**config.mk**
```make
export PLATFORM = asap7
export DESIGN_NAME = io_input_ctrl_flat
export DESIGN_NICKNAME = d
export VERILOG_FILES = /design/src/rtl/io_input_ctrl_pkg.sv /design/src/rtl/io_input_ctrl_if.sv /design/src/rtl/io_input_ctrl_sw_sync.sv /design/src/rtl/io_input_ctrl.sv /design/src/flat_wrapper.sv
export SDC_FILE = /design/constraint.sdc
export NUM_CORES = 1
export LEC_CHECK = 0
export BUFFER_PORTS_ARGS = -buffer_cell BUFx2_ASAP7_75t_R
export CORE_AREA = 1 1 17.3 9.4
export CORNER = TC
export DETAILED_ROUTE_END_ITERATION = 6
export DIE_AREA = 0 0 18.3 10.4
export HOLD_SLACK_MARGIN = 2.0
export SETUP_SLACK_MARGIN = 10.0
export SYNTH_ARGS = -nofsm -noshare
export SYNTH_HDL_FRONTEND = slang
export SYNTH_SLANG_ARGS = --single-unit
```
**constraint.sdc**
```tcl
# times in ps, capacitances in fF
create_clock -name clk -period 562 [get_ports clk]
set_clock_uncertainty 20 [all_clocks]
set_input_delay 112.4 -clock clk [delete_from_list [all_inputs] [get_ports clk]]
set_output_delay 112.4 -clock clk [all_outputs]
set_load 1 [all_outputs]
```
**src/rtl/io_input_ctrl_pkg.sv**
```systemverilog
// Shared types and field positions for the switch input controller.
// Used by io_input_ctrl, its interface and the testbench.

package io_ctrl_pkg;

  localparam int SW_W   = 10;
  localparam int OPER_W = 5;

  localparam int OP0_HI = 9;
  localparam int OP0_LO = 5;
  localparam int OP1_HI = 4;
  localparam int OP1_LO = 0;

  typedef enum logic [1:0] {
    IDLE   = 2'd0,
    SETTLE = 2'd1,
    COMMIT = 2'd2
  } io_state_e;

endpackage

```
**src/rtl/io_input_ctrl_if.sv**
```systemverilog
// Switch/CPU-side signal bundle for io_input_ctrl.
// master = board/CPU side, slave = the controller.

interface io_input_ctrl_if
  import io_ctrl_pkg::*;
#(
  parameter int DATA_W = 32,
  parameter int CNT_W  = 8
);

  logic [SW_W-1:0]   sw;
  logic              cpu_rd;
  logic [DATA_W-1:0] in_port0;
  logic [DATA_W-1:0] in_port1;
  logic              data_valid;
  logic [CNT_W-1:0]  change_cnt;
  logic              overrun;

  modport master (
    output sw,
    output cpu_rd,
    input  in_port0,
    input  in_port1,
    input  data_valid,
    input  change_cnt,
    input  overrun
  );

  modport slave (
    input  sw,
    input  cpu_rd,
    output in_port0,
    output in_port1,
    output data_valid,
    output change_cnt,
    output overrun
  );

endinterface

```
**src/rtl/io_input_ctrl_sw_sync.sv**
```systemverilog
// Two-flop synchroniser for asynchronous switch levels.
// q is the second-flop output; both stages clear on reset.

module sw_sync #(
  parameter int W = 10
) (
  input  logic         clk,
  input  logic         reset,
  input  logic [W-1:0] d,
  output logic [W-1:0] q
);

  logic [W-1:0] meta;

  always_ff @(posedge clk or negedge reset) begin
    if (!reset) begin
      meta <= '0;
      q    <= '0;
    end else begin
      meta <= d;
      q    <= meta;
    end
  end

endmodule

```
**src/rtl/io_input_ctrl.sv**
```systemverilog
// Debounces the board switches and commits stable values into two CPU input ports.
// Optional macro IO_OVERRUN_EN keeps the sticky overrun flag; otherwise overrun is tied low.
//
// state  | meaning
// IDLE   | synchronised switches match the committed value
// SETTLE | candidate differs from committed value, counting stable cycles
// COMMIT | one cycle: publish candidate, bump change_cnt, raise data_valid

module io_input_ctrl
  import io_ctrl_pkg::*;
#(
  parameter int DEBOUNCE_CYCLES = 16,
  parameter int DATA_W          = 32,
  parameter int CNT_W           = 8
) (
  input logic            clk,
  input logic            reset,
  io_input_ctrl_if.slave io
);

  // Settle timer counts down from DEBOUNCE_CYCLES-1; terminal count is zero.
  localparam int TMR_W = $clog2(DEBOUNCE_CYCLES);
  localparam logic [TMR_W-1:0] TMR_LOAD = TMR_W'(DEBOUNCE_CYCLES - 1);

  io_state_e         state;
  io_state_e         state_nxt;
  logic [SW_W-1:0]   sync;
  logic [SW_W-1:0]   stable;
  logic [SW_W-1:0]   candidate;
  logic [TMR_W-1:0]  tmr;
  logic              cand_load;
  logic              tmr_dec;
  logic              commit;
  logic [OPER_W-1:0] op0;
  logic [OPER_W-1:0] op1;
  logic [DATA_W-1:0] in_port0_q;
  logic [DATA_W-1:0] in_port1_q;
  logic [CNT_W-1:0]  change_cnt_q;
  logic              data_valid_q;

  sw_sync #(.W(SW_W)) u_sw_sync (
    .clk   (clk),
    .reset (reset),
    .d     (io.sw),
    .q     (sync)
  );

  assign op0 = candidate[OP0_HI:OP0_LO];
  assign op1 = candidate[OP1_HI:OP1_LO];

  always_ff @(posedge clk or negedge reset) begin
    if (!reset) begin
      state <= IDLE;
    end else begin
      state <= state_nxt;
    end
  end

  always_comb begin
    state_nxt = state;
    case (state)
      IDLE: begin
        if (sync != stable) state_nxt = SETTLE;
      end
      SETTLE: begin
        // A bounce back to the committed value abandons the settle quietly.
        if (sync == stable)         state_nxt = IDLE;
        else if (sync != candidate) state_nxt = SETTLE;
        else if (tmr == '0)         state_nxt = COMMIT;
      end
      COMMIT: begin
        state_nxt = IDLE;
      end
      default: begin
        state_nxt = IDLE;
      end
    endcase
  end

  always_comb begin
    cand_load = 1'b0;
    tmr_dec   = 1'b0;
    commit    = 1'b0;
    case (state)
      IDLE: begin
        cand_load = (sync != stable);
      end
      SETTLE: begin
        if (sync != stable) begin
          if (sync != candidate) cand_load = 1'b1;
          else if (tmr != '0)    tmr_dec   = 1'b1;
        end
      end
      COMMIT: begin
        commit = 1'b1;
      end
      default: begin
        commit = 1'b0;
      end
    endcase
  end

  always_ff @(posedge clk or negedge reset) begin
    if (!reset) begin
      candidate <= '0;
      tmr       <= '0;
    end else if (cand_load) begin
      candidate <= sync;
      tmr       <= TMR_LOAD;
    end else if (tmr_dec) begin
      tmr       <= tmr - TMR_W'(1);
    end
  end

  always_ff @(posedge clk or negedge reset) begin
    if (!reset) begin
      stable       <= '0;
      in_port0_q   <= '0;
      in_port1_q   <= '0;
      change_cnt_q <= '0;
    end else if (commit) begin
      stable       <= candidate;
      in_port0_q   <= DATA_W'(op0);
      in_port1_q   <= DATA_W'(op1);
      change_cnt_q <= change_cnt_q + CNT_W'(1);
    end
  end

  // A commit outranks a coincident acknowledge so fresh data is never dropped.
  always_ff @(posedge clk or negedge reset) begin
    if (!reset) begin
      data_valid_q <= 1'b0;
    end else if (commit) begin
      data_valid_q <= 1'b1;
    end else if (io.cpu_rd) begin
      data_valid_q <= 1'b0;
    end
  end

`ifdef IO_OVERRUN_EN
  logic overrun_q;

  always_ff @(posedge clk or negedge reset) begin
    if (!reset) begin
      overrun_q <= 1'b0;
    end else if (commit && data_valid_q) begin
      overrun_q <= 1'b1;
    end else if (io.cpu_rd) begin
      overrun_q <= 1'b0;
    end
  end

  assign io.overrun = overrun_q;
`else
  assign io.overrun = 1'b0;
`endif

  assign io.in_port0   = in_port0_q;
  assign io.in_port1   = in_port1_q;
  assign io.data_valid = data_valid_q;
  assign io.change_cnt = change_cnt_q;

endmodule

```
**src/flat_wrapper.sv**
```systemverilog
// flat-port wrapper written by rule: the top's interface ports become plain ports
module io_input_ctrl_flat import io_ctrl_pkg::*;
#(
  parameter int DEBOUNCE_CYCLES = 16,
  parameter int DATA_W          = 32,
  parameter int CNT_W           = 8
)
  (clk, reset, io_sw, io_cpu_rd, io_in_port0, io_in_port1, io_data_valid, io_change_cnt, io_overrun);
  io_input_ctrl_if #(.DATA_W(DATA_W), .CNT_W(CNT_W)) io_i ();
  input logic clk;
  input logic reset;
  input wire logic [$bits(io_i.sw)-1:0] io_sw;
  input wire logic [$bits(io_i.cpu_rd)-1:0] io_cpu_rd;
  output wire logic [$bits(io_i.in_port0)-1:0] io_in_port0;
  output wire logic [$bits(io_i.in_port1)-1:0] io_in_port1;
  output wire logic [$bits(io_i.data_valid)-1:0] io_data_valid;
  output wire logic [$bits(io_i.change_cnt)-1:0] io_change_cnt;
  output wire logic [$bits(io_i.overrun)-1:0] io_overrun;
  assign io_i.sw = io_sw;
  assign io_i.cpu_rd = io_cpu_rd;
  assign io_in_port0 = io_i.in_port0;
  assign io_in_port1 = io_i.in_port1;
  assign io_data_valid = io_i.data_valid;
  assign io_change_cnt = io_i.change_cnt;
  assign io_overrun = io_i.overrun;
  io_input_ctrl #(.DEBOUNCE_CYCLES(DEBOUNCE_CYCLES), .DATA_W(DATA_W), .CNT_W(CNT_W)) u_core (.clk(clk), .reset(reset), .io(io_i));
endmodule
```
# After elaboration in Yosys (flattened, before gate mapping)
# Cells that the tools add are included.
[op_classes]
add_sub_neg = 2
n_eq_ne = 7
n_mux = 17
n_reduce_logical = 6
[op_table]
columns = ["cell", "count"]
rows = [
  ["!= test 10 bit", 2],
  ["== test 10 bit", 1],
  ["two-way mux 1 bit", 9],
  ["adder 8 x 1 -> 8 bit, second input constant", 1],
  ["two-way mux 2 bit", 4],
  ["two-way mux 4 bit", 2],
  ["zero test 4 bit", 1],
  ["!= test 4 x 1 -> 1 bit, second input constant", 1],
  ["case mux 2 bit (2 select lines)", 1],
  ["nonzero test 2 bit", 2],
  ["nonzero test 4 bit", 1],
  ["subtractor 4 x 1 -> 4 bit, second input constant", 1],
  ["== test 2 x 1 -> 1 bit, second input constant", 1],
  ["== test 2 bit, second input constant", 1],
  ["zero test 2 bit", 1],
  ["!= test 2 x 1 -> 1 bit, second input constant", 1],
  ["case mux 1 bit (2 select lines)", 1],
  ["AND reduction 2 bit", 1],
]
[word_totals]
reg_bits = 65
input_bits = 13
output_inout_bits = 74
word_cells = 42

# Logic depth before layout (Yosys ltp)
# Gate-level depths: netlist of the first run.
[logic_depth]
ltp_word = 7
depth_mapped = 8
mapped_depth_nobuf = 6

# Modules after synthesis
# Synthesis of the first run repeated with hierarchy kept, for this count alone.
[hier_totals]
cells_unflattened = 292
area_unflattened_um2 = 43.040
[modules_own_cells]
columns = ["mod", "instances", "cells_each", "area_each_um2", "seq_area_each_um2"]
rows = [
  ["io_input_ctrl", 1, 251, 33.957, 13.268],
  ["sw_sync", 1, 41, 9.083, 7.582],
]

# Worst setup path before layout of the first run
# No wires, ideal clock.
[synth_path]
kind = "register to register"
from = "register u_core.candidate[7]"
to = "register u_core.state[1]"
setup_ps = 21.8
arrival_ps = 283.6
t_required_ps = 520.2
setup_slack_ps = 236.6
path_stages_with_launch = 9
n_path_buf = 2
synth_period_minus_slack_ps = 325.4
cell_sequence = "DFFASRHQNx1 XOR2x1 OR4x1 OR4x1 OR3x1 BUFx6f BUFx12f INVx3 AND4x2"
[synth_between]
elab_chain_cells = 4
word_cells_on_any_way = 6
cone_classes = "eq/ne (2); mux (3); reduce/logical (1)"
[synth_lines]
columns = ["element", "line_no", "source"]
rows = [
  ["start: declaration", "io_input_ctrl.sv:29", "logic [SW_W-1:0] candidate;"],
  ["start signal: assignment", "io_input_ctrl.sv:108", "candidate <= sync;"],
  ["!= test 10 bit *", "io_input_ctrl.sv:68", "else if (sync != candidate) state_nxt = SETTLE;"],
  ["two-way mux 2 bit", "io_input_ctrl.sv:68", ""],
  ["two-way mux 2 bit", "io_input_ctrl.sv:67", "if (sync == stable) state_nxt = IDLE;"],
  ["case mux 2 bit (2 select lines)", "io_input_ctrl.sv:61", "case (state)"],
  ["end signal: assignment", "io_input_ctrl.sv:55", "state <= state_nxt;"],
  ["end: declaration", "io_input_ctrl.sv:25", "io_state_e state;"],
]
# Every way passes the cells marked *; elsewhere a longest branch is shown, timed or not.
# A chain may end at the register's enable or synchronous reset.

# Worst setup path after layout of the first run
[layout_path]
from = "register u_core.candidate[7]"
to = "register u_core.candidate[2]"
[layout_between]
elab_chain_cells = 4
[layout_lines]
columns = ["element", "line_no", "source"]
rows = [
  ["!= test 10 bit", "io_input_ctrl.sv:90", "if (sync != candidate) cand_load = 1'b1;"],
  ["two-way mux 1 bit", "io_input_ctrl.sv:90", ""],
  ["two-way mux 1 bit", "io_input_ctrl.sv:89", "if (sync != stable) begin"],
  ["case mux 1 bit (2 select lines)", "io_input_ctrl.sv:84", "case (state)"],
]
# Every way passes these cells.

==> results of run 1 <==
-- area by class of cell --
type,instances,area [sq um]
tie cells,110,4.81
multi-input cells,107,11.9
clock inverters,2,0.437
inverters,38,1.69
flip-flops and latches,55,20.8
fillers,619,87.2
clock buffers,6,0.714
repair buffers,31,2.26
well taps,60,1.75
-- flip-flops by register name, summed over array words and instances, names as in the netlist --
name                   count
u_core.u_sw_sync.meta     10
u_core.tmr                 4
u_core.stable              9
u_core.io.in_port0         1
u_core.u_sw_sync.q        10
u_core.state               2
u_core.candidate          10
u_core.io.change_cnt       8
u_core.io.data_valid       1
-- metrics by stage --
stage | cells | area, sq um
after floorplan | 371 | 44.0
after global placement | 401 | 43.3
after detailed placement | 401 | 43.3
after CTS | 409 | 44.4
after global routing | 409 | 44.4
final | 409 | 44.4
-- cells in the final DEF, fill, tap and decap left out, types with 2 or more instances in the layout --
cell	synthesis	final
TIELOx1_ASAP7_75t_R	1	55
DFFASRHQNx1_ASAP7_75t_R	55	55
TIEHIx1_ASAP7_75t_R	1	55
INVx1_ASAP7_75t_R	37	37
BUFx2_ASAP7_75t_R	58	31
XOR2x2_ASAP7_75t_R	15	15
OA21x2_ASAP7_75t_R	15	15
AND3x1_ASAP7_75t_R	10	10
NAND2x1_ASAP7_75t_R	10	10
AOI21x1_ASAP7_75t_R	9	9
AO21x1_ASAP7_75t_R	8	8
OR3x1_ASAP7_75t_R	6	6
XNOR2x2_ASAP7_75t_R	6	6
OR4x1_ASAP7_75t_R	5	5
AND2x2_ASAP7_75t_R	5	5
NOR2x1_ASAP7_75t_R	5	5
BUFx4_ASAP7_75t_R	0	5
AO221x1_ASAP7_75t_R	3	3
OAI21x1_ASAP7_75t_R	2	2
OR2x2_ASAP7_75t_R	2	2
-- critical path, cell delays in order, from the launching register on --
cell                     delay (ps)
DFFASRHQNx1_ASAP7_75t_R          80
XOR2x1_ASAP7_75t_R               34
OR4x1_ASAP7_75t_R                40
OR4x1_ASAP7_75t_R                34
OR3x1_ASAP7_75t_R                77
NAND2x2_ASAP7_75t_R              64
OA21x2_ASAP7_75t_R               35
-- power by group through the flow --
stage	Sequential, uW	Clock, uW	Combinational (uW)
6_report	86.7	65.9	16.7
5_1_grt	86.9	70.1	18.2
4_1_cts	86.7	67.6	16.4
3_5_place_dp	89.5	0	16.4
3_3_place_gp	89.4	0	16.4
2_1_floorplan	89.1	0	18.5
-- final timing paths --
kind                                                 endpoint  slack, ps  depth (start not counted)
max reg2reg                   u_core.candidate[2]$_DFFE_PN0P_        161                          6
max in group asynchronous    u_core.io.data_valid$_DFFE_PN0P_        400                          1
min in group asynchronous  u_core.u_sw_sync.meta[5]$_DFF_PN0_         74                          1
min                           u_core.u_sw_sync.q[3]$_DFF_PN0_         22                          1
max                           u_core.candidate[2]$_DFFE_PN0P_        161                          6
min reg2reg                   u_core.u_sw_sync.q[3]$_DFF_PN0_         22                          1
-- synth_stat cells (3+ instances only) --
cell	instances
XNOR2x2_ASAP7_75t_R	6
BUFx2_ASAP7_75t_R	58
DFFASRHQNx1_ASAP7_75t_R	55
INVx1_ASAP7_75t_R	37
AND3x1_ASAP7_75t_R	10
XOR2x2_ASAP7_75t_R	15
OR3x1_ASAP7_75t_R	6
NOR2x1_ASAP7_75t_R	5
OR4x1_ASAP7_75t_R	5
OA21x2_ASAP7_75t_R	15
AO21x1_ASAP7_75t_R	8
AND2x2_ASAP7_75t_R	5
AOI21x1_ASAP7_75t_R	9
NAND2x1_ASAP7_75t_R	10
AO221x1_ASAP7_75t_R	3
-- logic make-up after synthesis --
kind of cell,share of synthesized area
AO/OA/AOI/OAI,0.103
AND/OR/NAND/NOR,0.110
XOR/XNOR,0.0901
buffers and inverters,0.165
other,0.00222
flip-flops,0.530
-- layer usage --
metal  GRT usage  up-vias
M7             0        -
M6             0        0
M5        0.0154        0
M4        0.0270       37
M3        0.0727      138
M2        0.0832     1215
M1             -      822
==> impl_metrics.toml, run 1 <==
[run_status]
status = "finished, final reports clean"

[power]
share_clk_of_total_power = 0.389
net-switching-power_uw = 53.2
cell_internal_pwr_uw = 116
cellLeakagePower_uw = 0.0281
largest_voltage_drop_on_the_vdd_net_mv = 0.950
p_sw_frac = 0.314
p_seq_frac = 0.512
totalPowerFinal_uw = 169
power_density_mw_per_mm2 = 3810
combinationalPowerShare = 0.099

[cts]
numCtsBuffers = 5
clkSinkCount = 55
post_cts_resize_count = 0
clockBufferDepth = 2
clk_latency_ps = 61
hold_buffers = 0
cts_root_buffer = "BUFx4_ASAP7_75t_R"
clock_tree_from_tritoncts = "done"
max_h_tree_level = 2
clk_pin_slew_worst_paths_ps = 31
cts.repair_timing.setup_buffer_count = 0

[final_layout]
area.growth.synth_to_final_pct = 13.0
layout-drive-gt1-share = 0.246
finalCoreUtilization = 0.337
n_antenna_cell = 0
num-nets-final = 361

[drt]
highest-signal-layer = "M5"
m3RoutedLength_um = 269
drt_drc_violations_left = 0
via_count = 2212
initialDrtViolationCount = 58
m4RoutedLength_um = 78
wire_per_inst_um = 1.51
drt_first_pass_iters = 4
postRouteAntennaNets = 0
drt-vias-per-instance = 5.41
wl_m2_um = 241
detail_route.wirelength_um = 617

[sta]
fin_hold_ws_ps = 22.4
rsz0062_at_grt = "no"
slew_viol_final = 0
timing.final.ws_setup_ps = 161
timing.final.hold_violations = 0
aggregate_negative_setup_slack_ps = 0
slew_headroom = 0.254
timing.final.crit_period_ps = 401
post-route-period-util = 0.713
max_freq_mhz = 2500
finalSetupViolations = 0
slew_worst_pin_ps = 239

[grt]
grt_overflow_total = 0
maximum_number_of_pins_on_one_net_before_global_route_repair = 56
grt_pass1_vias = 2208
global_route.usage.total = 0.0401
grt_pass1_wl_um = 996

[setup_path]
worstSetupPathType = "flip-flop to flip-flop"
crit_arrival_ps = 425
setup.worst_path.start_class = "flip-flop"
critical_path.endpoint_type = "flip-flop"
worstSetupStartpoint = "u_core.candidate[7]$_DFFE_PN0P_"
critical_path_required_ps = 586
timing.critical_path.fanout_max = 17
worst_r2r_startpoint = "u_core.candidate[7]$_DFFE_PN0P_"

[synth]
netlist_top_cells_area = "DFFASRHQNx1_ASAP7_75t_R 53%, BUFx2_ASAP7_75t_R 11%, XOR2x2_ASAP7_75t_R 6.1%, INVx1_ASAP7_75t_R 4.1%, OA21x2_ASAP7_75t_R 3.9%"
total_of_flip_flops_plus_latches_after_synthesis = 55
synthCells = 263
synth_cell_types = 28
avgSynthCellArea_sq_um = 0.150
post_synth_instance_area_sq_um = 39.3
netlist.top_cell.by_area = "DFFASRHQNx1_ASAP7_75t_R"
synth_top_cell_area_share = 0.530
async_flop_share = 1.00
synth-main-ff-cell = "DFFASRHQNx1_ASAP7_75t_R"
yosys_warnings = 1
synth_sequential_area_ratio = 0.530

[floorplanning]
dieWidth_um = 18.3
die-height_um = 10.4
start_util = 0.299
ios = 87
total_core_area_sq_um = 132
std_cell_rows = 30
dieArea_sq_um = 190

[flow_run]
max-cap-violations = 0

[min_path]
worst_hold_path_type = "flip-flop to flip-flop"
timing.hold.worst.start = "u_core.u_sw_sync.meta[3]$_DFF_PN0_"

[place]
dpl_worst_slack_ps = 168
dp_hpwl_um = 468
globalplace.congestion = 0.522
io_buffers = 31
Note: power is estimated with default switching activity, not from simulation.
==> inputs of run 2 (changes only) <==
==> constraint.sdc (replaced) <==
# times in ps, capacitances in fF
create_clock -name clk -period 380 [get_ports clk]
set_clock_uncertainty 20 [all_clocks]
set_input_delay 76 -clock clk [delete_from_list [all_inputs] [get_ports clk]]
set_output_delay 76 -clock clk [all_outputs]
set_load 1 [all_outputs]
==> run 2 against run 1 <==
  * Via count grew 1.6%
  * Setup slack worse by 130 ps
  * Global-route usage is 0.11 points higher
  * Critical endpoint is now u_core.state[1]$_DFFE_PN0P_
  * Largest power group unchanged
==> impl_metrics.toml, run 2 (same netlist as run 1, synthesis figures left out) <==
[grt]
grt_most_used_layer = "M2"
maximum_number_of_pins_on_one_net_before_global_route_repair = 31
global_route.usage.total = 0.0412
grtUsagem2 = 0.0873
global_route.usage.m3 = 0.0745
grt_pass1_vias = 2291
grt_use_m4 = 0.0268
grt_pass1_wl_mm = 1.02
grt_overflow_total = 0

[cts]
clock_tree_from_tritoncts = "done"
clkSinkCount = 55
clk_latency_ps = 61
cts_root_buffer = "BUFx4_ASAP7_75t_R"
max_h_tree_level = 2
clk_pin_slew_worst_paths_ps = 33
numCtsBuffers = 5
clockBufferDepth = 2

[floorplanning]
dieWidth_um = 18.3
dieArea_sq_um = 190
start_util = 0.299
die-height_um = 10.4
std_cell_rows = 30
ios = 87
total_core_area_sq_um = 132

[setup_path]
crit_arrival_ps = 374
critical_path_required_ps = 404
reg2reg_depth = 7
setup.worst_path.start_class = "flip-flop"
timing.critical_path.fanout_max = 11
critical_path.endpoint_type = "flip-flop"
worstSetupPathType = "flip-flop to flip-flop"

[min_path]
holdPathStages = 2
worst_hold_path_type = "input pin to flip-flop"

[place]
post-place-cells = 406
io_buffers = 31
dp_hpwl_um = 490
globalplace.congestion = 0.533

[final_layout]
num-nets-final = 377
post_layout_nonfiller_instances = 425
area.growth.synth_to_final_pct = 16.1
largest_registers = "u_core.candidate (10), u_core.u_sw_sync.meta (10), u_core.u_sw_sync.q (10)"
multiInputGateArea_sq_um = 11.9
sequential_cell_area_sq_um = 20.8
layout-drive-gt1-share = 0.282
n_antenna_cell = 0
layout.cells.most_common_list = "55 x TIELOx1_ASAP7_75t_R, 55 x DFFASRHQNx1_ASAP7_75t_R, 55 x TIEHIx1_ASAP7_75t_R, 42 x BUFx2_ASAP7_75t_R, 37 x INVx1_ASAP7_75t_R"
fillers = 631

[sta]
fin_hold_ws_ps = 6.09
post-route-period-util = 0.920
rsz0062_at_grt = "no"
finalSetupViolations = 0
timing.final.hold_violations = 0
timing.final.crit_period_ps = 350
max_freq_mhz = 2860
aggregate_negative_setup_slack_ps = 0
slew_viol_final = 0
slew_headroom = 0.566
slew_worst_pin_ps = 139

[run_status]
status = "finished, final reports clean"

[drt]
wl_m2_um = 252
postRouteAntennaNets = 0
drt_first_pass_iters = 3
initialDrtViolationCount = 64
drt_drc_violations_left = 0
via_count = 2247
m4RoutedLength_um = 71
wire_per_inst_um = 1.48
detail_route.wirelength_um = 629
drt-vias-per-instance = 5.29
m3RoutedLength_um = 277

[power]
power_density_mw_per_mm2 = 5410
largest_voltage_drop_on_the_vdd_net_mv = 1.72
cellLeakagePower_uw = 0.0297

[flow_run]
max-cap-violations = 0
[run 2: cell count changes in the layout (fill, tap and decap cells not counted)]
cell,before,now
BUFx10_ASAP7_75t_R,1,0
BUFx2_ASAP7_75t_R,31,42
BUFx3_ASAP7_75t_R,0,3
BUFx6f_ASAP7_75t_R,0,2
CKINVDCx6p67_ASAP7_75t_R,1,0
CKINVDCx8_ASAP7_75t_R,0,1
INVx3_ASAP7_75t_R,1,2
INVx4_ASAP7_75t_R,1,0
INVx5_ASAP7_75t_R,0,1
OR3x1_ASAP7_75t_R,6,5
OR3x2_ASAP7_75t_R,0,1
[run 2: layer usage]
metal | vias up | share of wire
M1 | 854 | -
M2 | 1230 | 0.40
M3 | 125 | 0.44
M4 | 38 | 0.11
M5 | 0 | 0.045
M6 | 0 | 0
M7 | - | 0
[run 2: critical path: stages, from the launching register on]
cell and delay (ps):
DFFASRHQNx1_ASAP7_75t_R 81, XOR2x1_ASAP7_75t_R 34, OR4x1_ASAP7_75t_R 39, OR4x1_ASAP7_75t_R 35, OR3x2_ASAP7_75t_R 55, BUFx6f_ASAP7_75t_R 30
INVx3_ASAP7_75t_R 7, AND4x2_ASAP7_75t_R 32
[run 2: final timing paths]
kind	end	slack, ps	startpoint
hold reg to reg	u_core.u_sw_sync.q[4]$_DFF_PN0_	22	u_core.u_sw_sync.meta[4]$_DFF_PN0_
max in group asynchronous	u_core.io.data_valid$_DFFE_PN0P_	242	reset
min in group asynchronous	u_core.u_sw_sync.meta[5]$_DFF_PN0_	8	reset
hold / removal	u_core.u_sw_sync.meta[5]$_DFF_PN0_	6	io_sw[5]
setup reg to reg	u_core.state[1]$_DFFE_PN0P_	30	u_core.candidate[7]$_DFFE_PN0P_
setup / recovery	u_core.state[1]$_DFFE_PN0P_	30	u_core.candidate[7]$_DFFE_PN0P_
[run 2: area by class of cell]
class / instances / share of cell area
multi-input combinational: 107 / 0.261
tie: 110 / 0.105
clock inverter: 3 / 0.0109
sequential: 55 / 0.457
clock buffer: 5 / 0.0112
inverter: 38 / 0.0370
timing repair buffer: 47 / 0.0792
tap: 60 / 0.0383
[run 2: per-stage QoR]
| stage | power (uW) | area (sq um) | utilization | setup slack, ps |
|---|---|---|---|---|
| 2_1_floorplan | 159 | 44.0 | - | 54.6 |
| 3_3_place_gp | 158 | 43.8 | 0.333 | 28.2 |
| 5_1_grt | 256 | 45.7 | 0.347 | 24.0 |
| 6_report | 247 | 45.7 | 0.347 | 30.3 |
| 4_1_cts | 249 | 45.6 | 0.347 | 15.4 |
| 3_5_place_dp | 158 | 43.8 | 0.333 | 20.3 |
[run 2: repair_timing]
| item | 4_1_cts | 5_1_grt |
|---|---|---|
| setup buffers | 0 | 0 |
| resized for setup | 0 | 1 |
| endpoints found under the setup margin | 0 | 1 |
| hold buffers | 11 | 0 |
| hold endpoints to repair | 11 | 0 |
[run 2: where the power goes]
| part | leakage [uW] | internal, uW | switching, uW | total (uW) |
|---|---|---|---|---|
| Clock | 0.00101 | 29.7 | 61.3 | 91.0 |
| Combinational | 0.0195 | 11.3 | 16.7 | 28.0 |
| Sequential | 0.00925 | 124 | 4.19 | 128 |
==> inputs of run 3 (changes only) <==
--- a/config.mk
+++ b/config.mk
@@ -6,11 +6,12 @@
 export NUM_CORES = 1
 export LEC_CHECK = 0
 export BUFFER_PORTS_ARGS = -buffer_cell BUFx2_ASAP7_75t_R
-export CORE_AREA = 1 1 17.3 9.4
+export CORE_AREA = 1 1 14.4 8
 export CORNER = TC
 export DETAILED_ROUTE_END_ITERATION = 6
-export DIE_AREA = 0 0 18.3 10.4
+export DIE_AREA = 0 0 15.4 9
 export HOLD_SLACK_MARGIN = 2.0
+export PLACE_DENSITY = 0.7
 export SETUP_SLACK_MARGIN = 10.0
 export SYNTH_ARGS = -nofsm -noshare
 export SYNTH_HDL_FRONTEND = slang
==> run 3 against run 2 <==
  * Clock power shrank 16%
  * Critical path type unchanged
  * Count of clock-buffer cells in the layout grew 1
  * Highest routed layer unchanged
  * Setup slack lost 2.2 ps
  * Cell count shrank 3.3%
  * Maximum frequency shrank 0.62%
  * Critical endpoint unchanged
  * First-iteration DRC count shrank 9.4%
==> impl_metrics.toml, run 3 (same netlist as run 1, synthesis figures left out) <==
[place]
dpl_worst_slack_ps = 18.2
globalplace.congestion = 0.513
io_buffers = 31
dp_hpwl_um = 499

[cts]
clk_pin_slew_worst_paths_ps = 28
max_h_tree_level = 2
cts.repair_timing.setup_buffer_count = 0
clock_tree_from_tritoncts = "done"
numCtsBuffers = 5
clockBufferDepth = 2
cts_root_buffer = "BUFx4_ASAP7_75t_R"
clk_latency_ps = 59
clkSinkCount = 55

[floorplanning]
die-height_um = 9
total_core_area_sq_um = 90.0
std_cell_rows = 25
start_util = 0.437
dieWidth_um = 15.4
dieArea_sq_um = 139
ios = 87

[flow_run]
max-cap-violations = 0

[grt]
grt_overflow_total = 0
maximum_number_of_pins_on_one_net_before_global_route_repair = 36
grt_pass1_vias = 2156
grt_pass1_wl_mm = 1.03
global_route.usage.total = 0.0589

[min_path]
worst_hold_path_type = "input pin to asynchronous set/reset pin"

[setup_path]
worstSetupPathType = "flip-flop to flip-flop"
timing.critical_path.fanout_max = 10
setup.worst_path.start_class = "flip-flop"
critical_path.endpoint_type = "flip-flop"
crit_arrival_ps = 375
critical_path_required_ps = 404

[sta]
slew_viol_final = 0
finalSetupViolations = 0
rsz0062_at_grt = "no"
fin_hold_ws_ps = 6.68
timing.final.hold_violations = 0
aggregate_negative_setup_slack_ps = 0
slew_headroom = 0.679
timing.final.crit_period_ps = 352
timing.final.ws_setup_ps = 28.1
slew_worst_pin_ps = 103
post-route-period-util = 0.926
max_freq_mhz = 2840

[final_layout]
largest_registers = "u_core.candidate (10), u_core.u_sw_sync.meta (10), u_core.u_sw_sync.q (10)"
layout.cells.most_common_list = "55 x TIELOx1_ASAP7_75t_R, 55 x DFFASRHQNx1_ASAP7_75t_R, 55 x TIEHIx1_ASAP7_75t_R, 43 x BUFx2_ASAP7_75t_R, 37 x INVx1_ASAP7_75t_R"
n_antenna_cell = 0
area.growth.synth_to_final_pct = 13.7
layout-drive-gt1-share = 0.274
num-nets-final = 375

[drt]
postRouteAntennaNets = 0
initialDrtViolationCount = 58
drt_drc_violations_left = 0
drt_first_pass_iters = 2
wl_m2_um = 272
m4RoutedLength_um = 67
detail_route.wirelength_um = 651
via_count = 2370
highest-signal-layer = "M5"
m3RoutedLength_um = 262
wire_per_inst_um = 1.58
drt-vias-per-instance = 5.77

[power]
cellLeakagePower_uw = 0.0290
power_density_mw_per_mm2 = 5180
largest_voltage_drop_on_the_vdd_net_mv = 1.58

[run_status]
status = "finished, final reports clean"
[run 3: critical path, cell delays in order, from the launching register on]
cell and delay, ps:
DFFASRHQNx1_ASAP7_75t_R 79, XOR2x1_ASAP7_75t_R 34, OR4x1_ASAP7_75t_R 40, OR4x1_ASAP7_75t_R 35, OR3x2_ASAP7_75t_R 53, BUFx3_ASAP7_75t_R 35
INVx3_ASAP7_75t_R 8, AND4x2_ASAP7_75t_R 33
[run 3: area by class of cell]
class                           count  area, sq um
Multi-Input combinational cell    107         11.9
Fill cell                         491         45.3
Tap cell                           50         1.46
Sequential cell                    55         20.8
Clock buffer                        6        0.583
Timing Repair Buffer               45         3.38
Inverter                           38         1.69
Tie cell                          110         4.81
[run 3: path summary, 6_finish.rpt]
kind / startpoint / endpoint / slack [ps] / cells after the start
min in group clk: io_sw[8] / u_core.u_sw_sync.meta[8]$_DFF_PN0_ / 11 / 2
hold reg to reg: u_core.u_sw_sync.meta[7]$_DFF_PN0_ / u_core.u_sw_sync.q[7]$_DFF_PN0_ / 24 / 1
max in group asynchronous: reset / u_core.candidate[8]$_DFFE_PN0P_ / 250 / 2
hold / removal: reset / u_core.io.change_cnt[0]$_DFFE_PN0P_ / 7 / 1
setup reg to reg: u_core.candidate[7]$_DFFE_PN0P_ / u_core.state[1]$_DFFE_PN0P_ / 28 / 7
setup / recovery: u_core.candidate[7]$_DFFE_PN0P_ / u_core.state[1]$_DFFE_PN0P_ / 28 / 7
[run 3: power by group]
part           internal [uW]  total [uW]  leakage (uW)  switching, uW
clock                   26.8        76.0      0.000665           49.2
sequential               124         129       0.00925           4.50
combinational           10.8        27.1        0.0190           16.2
[run 3: through the flow]
step / util / cells / cell area (sq um) / total power [uW]
floorplan: - / 371 / 44.0 / 159
global placement: 0.481 / 394 / 43.3 / 157
detailed placement: 0.481 / 394 / 43.3 / 157
CTS: 0.496 / 411 / 44.7 / 233
global route: 0.497 / 411 / 44.7 / 240
finish: 0.497 / 411 / 44.7 / 232
[run 3: repair_timing]
action | CTS | global route
endpoints found under the hold margin | 11 | 0
hold buffers | 11 | 0
setup endpoints to repair | 0 | 1
resized for setup | 0 | 1
[run 3: layer usage]
metal  vias to the layer above  GRT usage
M1                         849          -
M2                        1285      0.141
M3                         172     0.0950
M4                          64     0.0307
M5                           0     0.0254
M6                           0          0
M7                           -          0
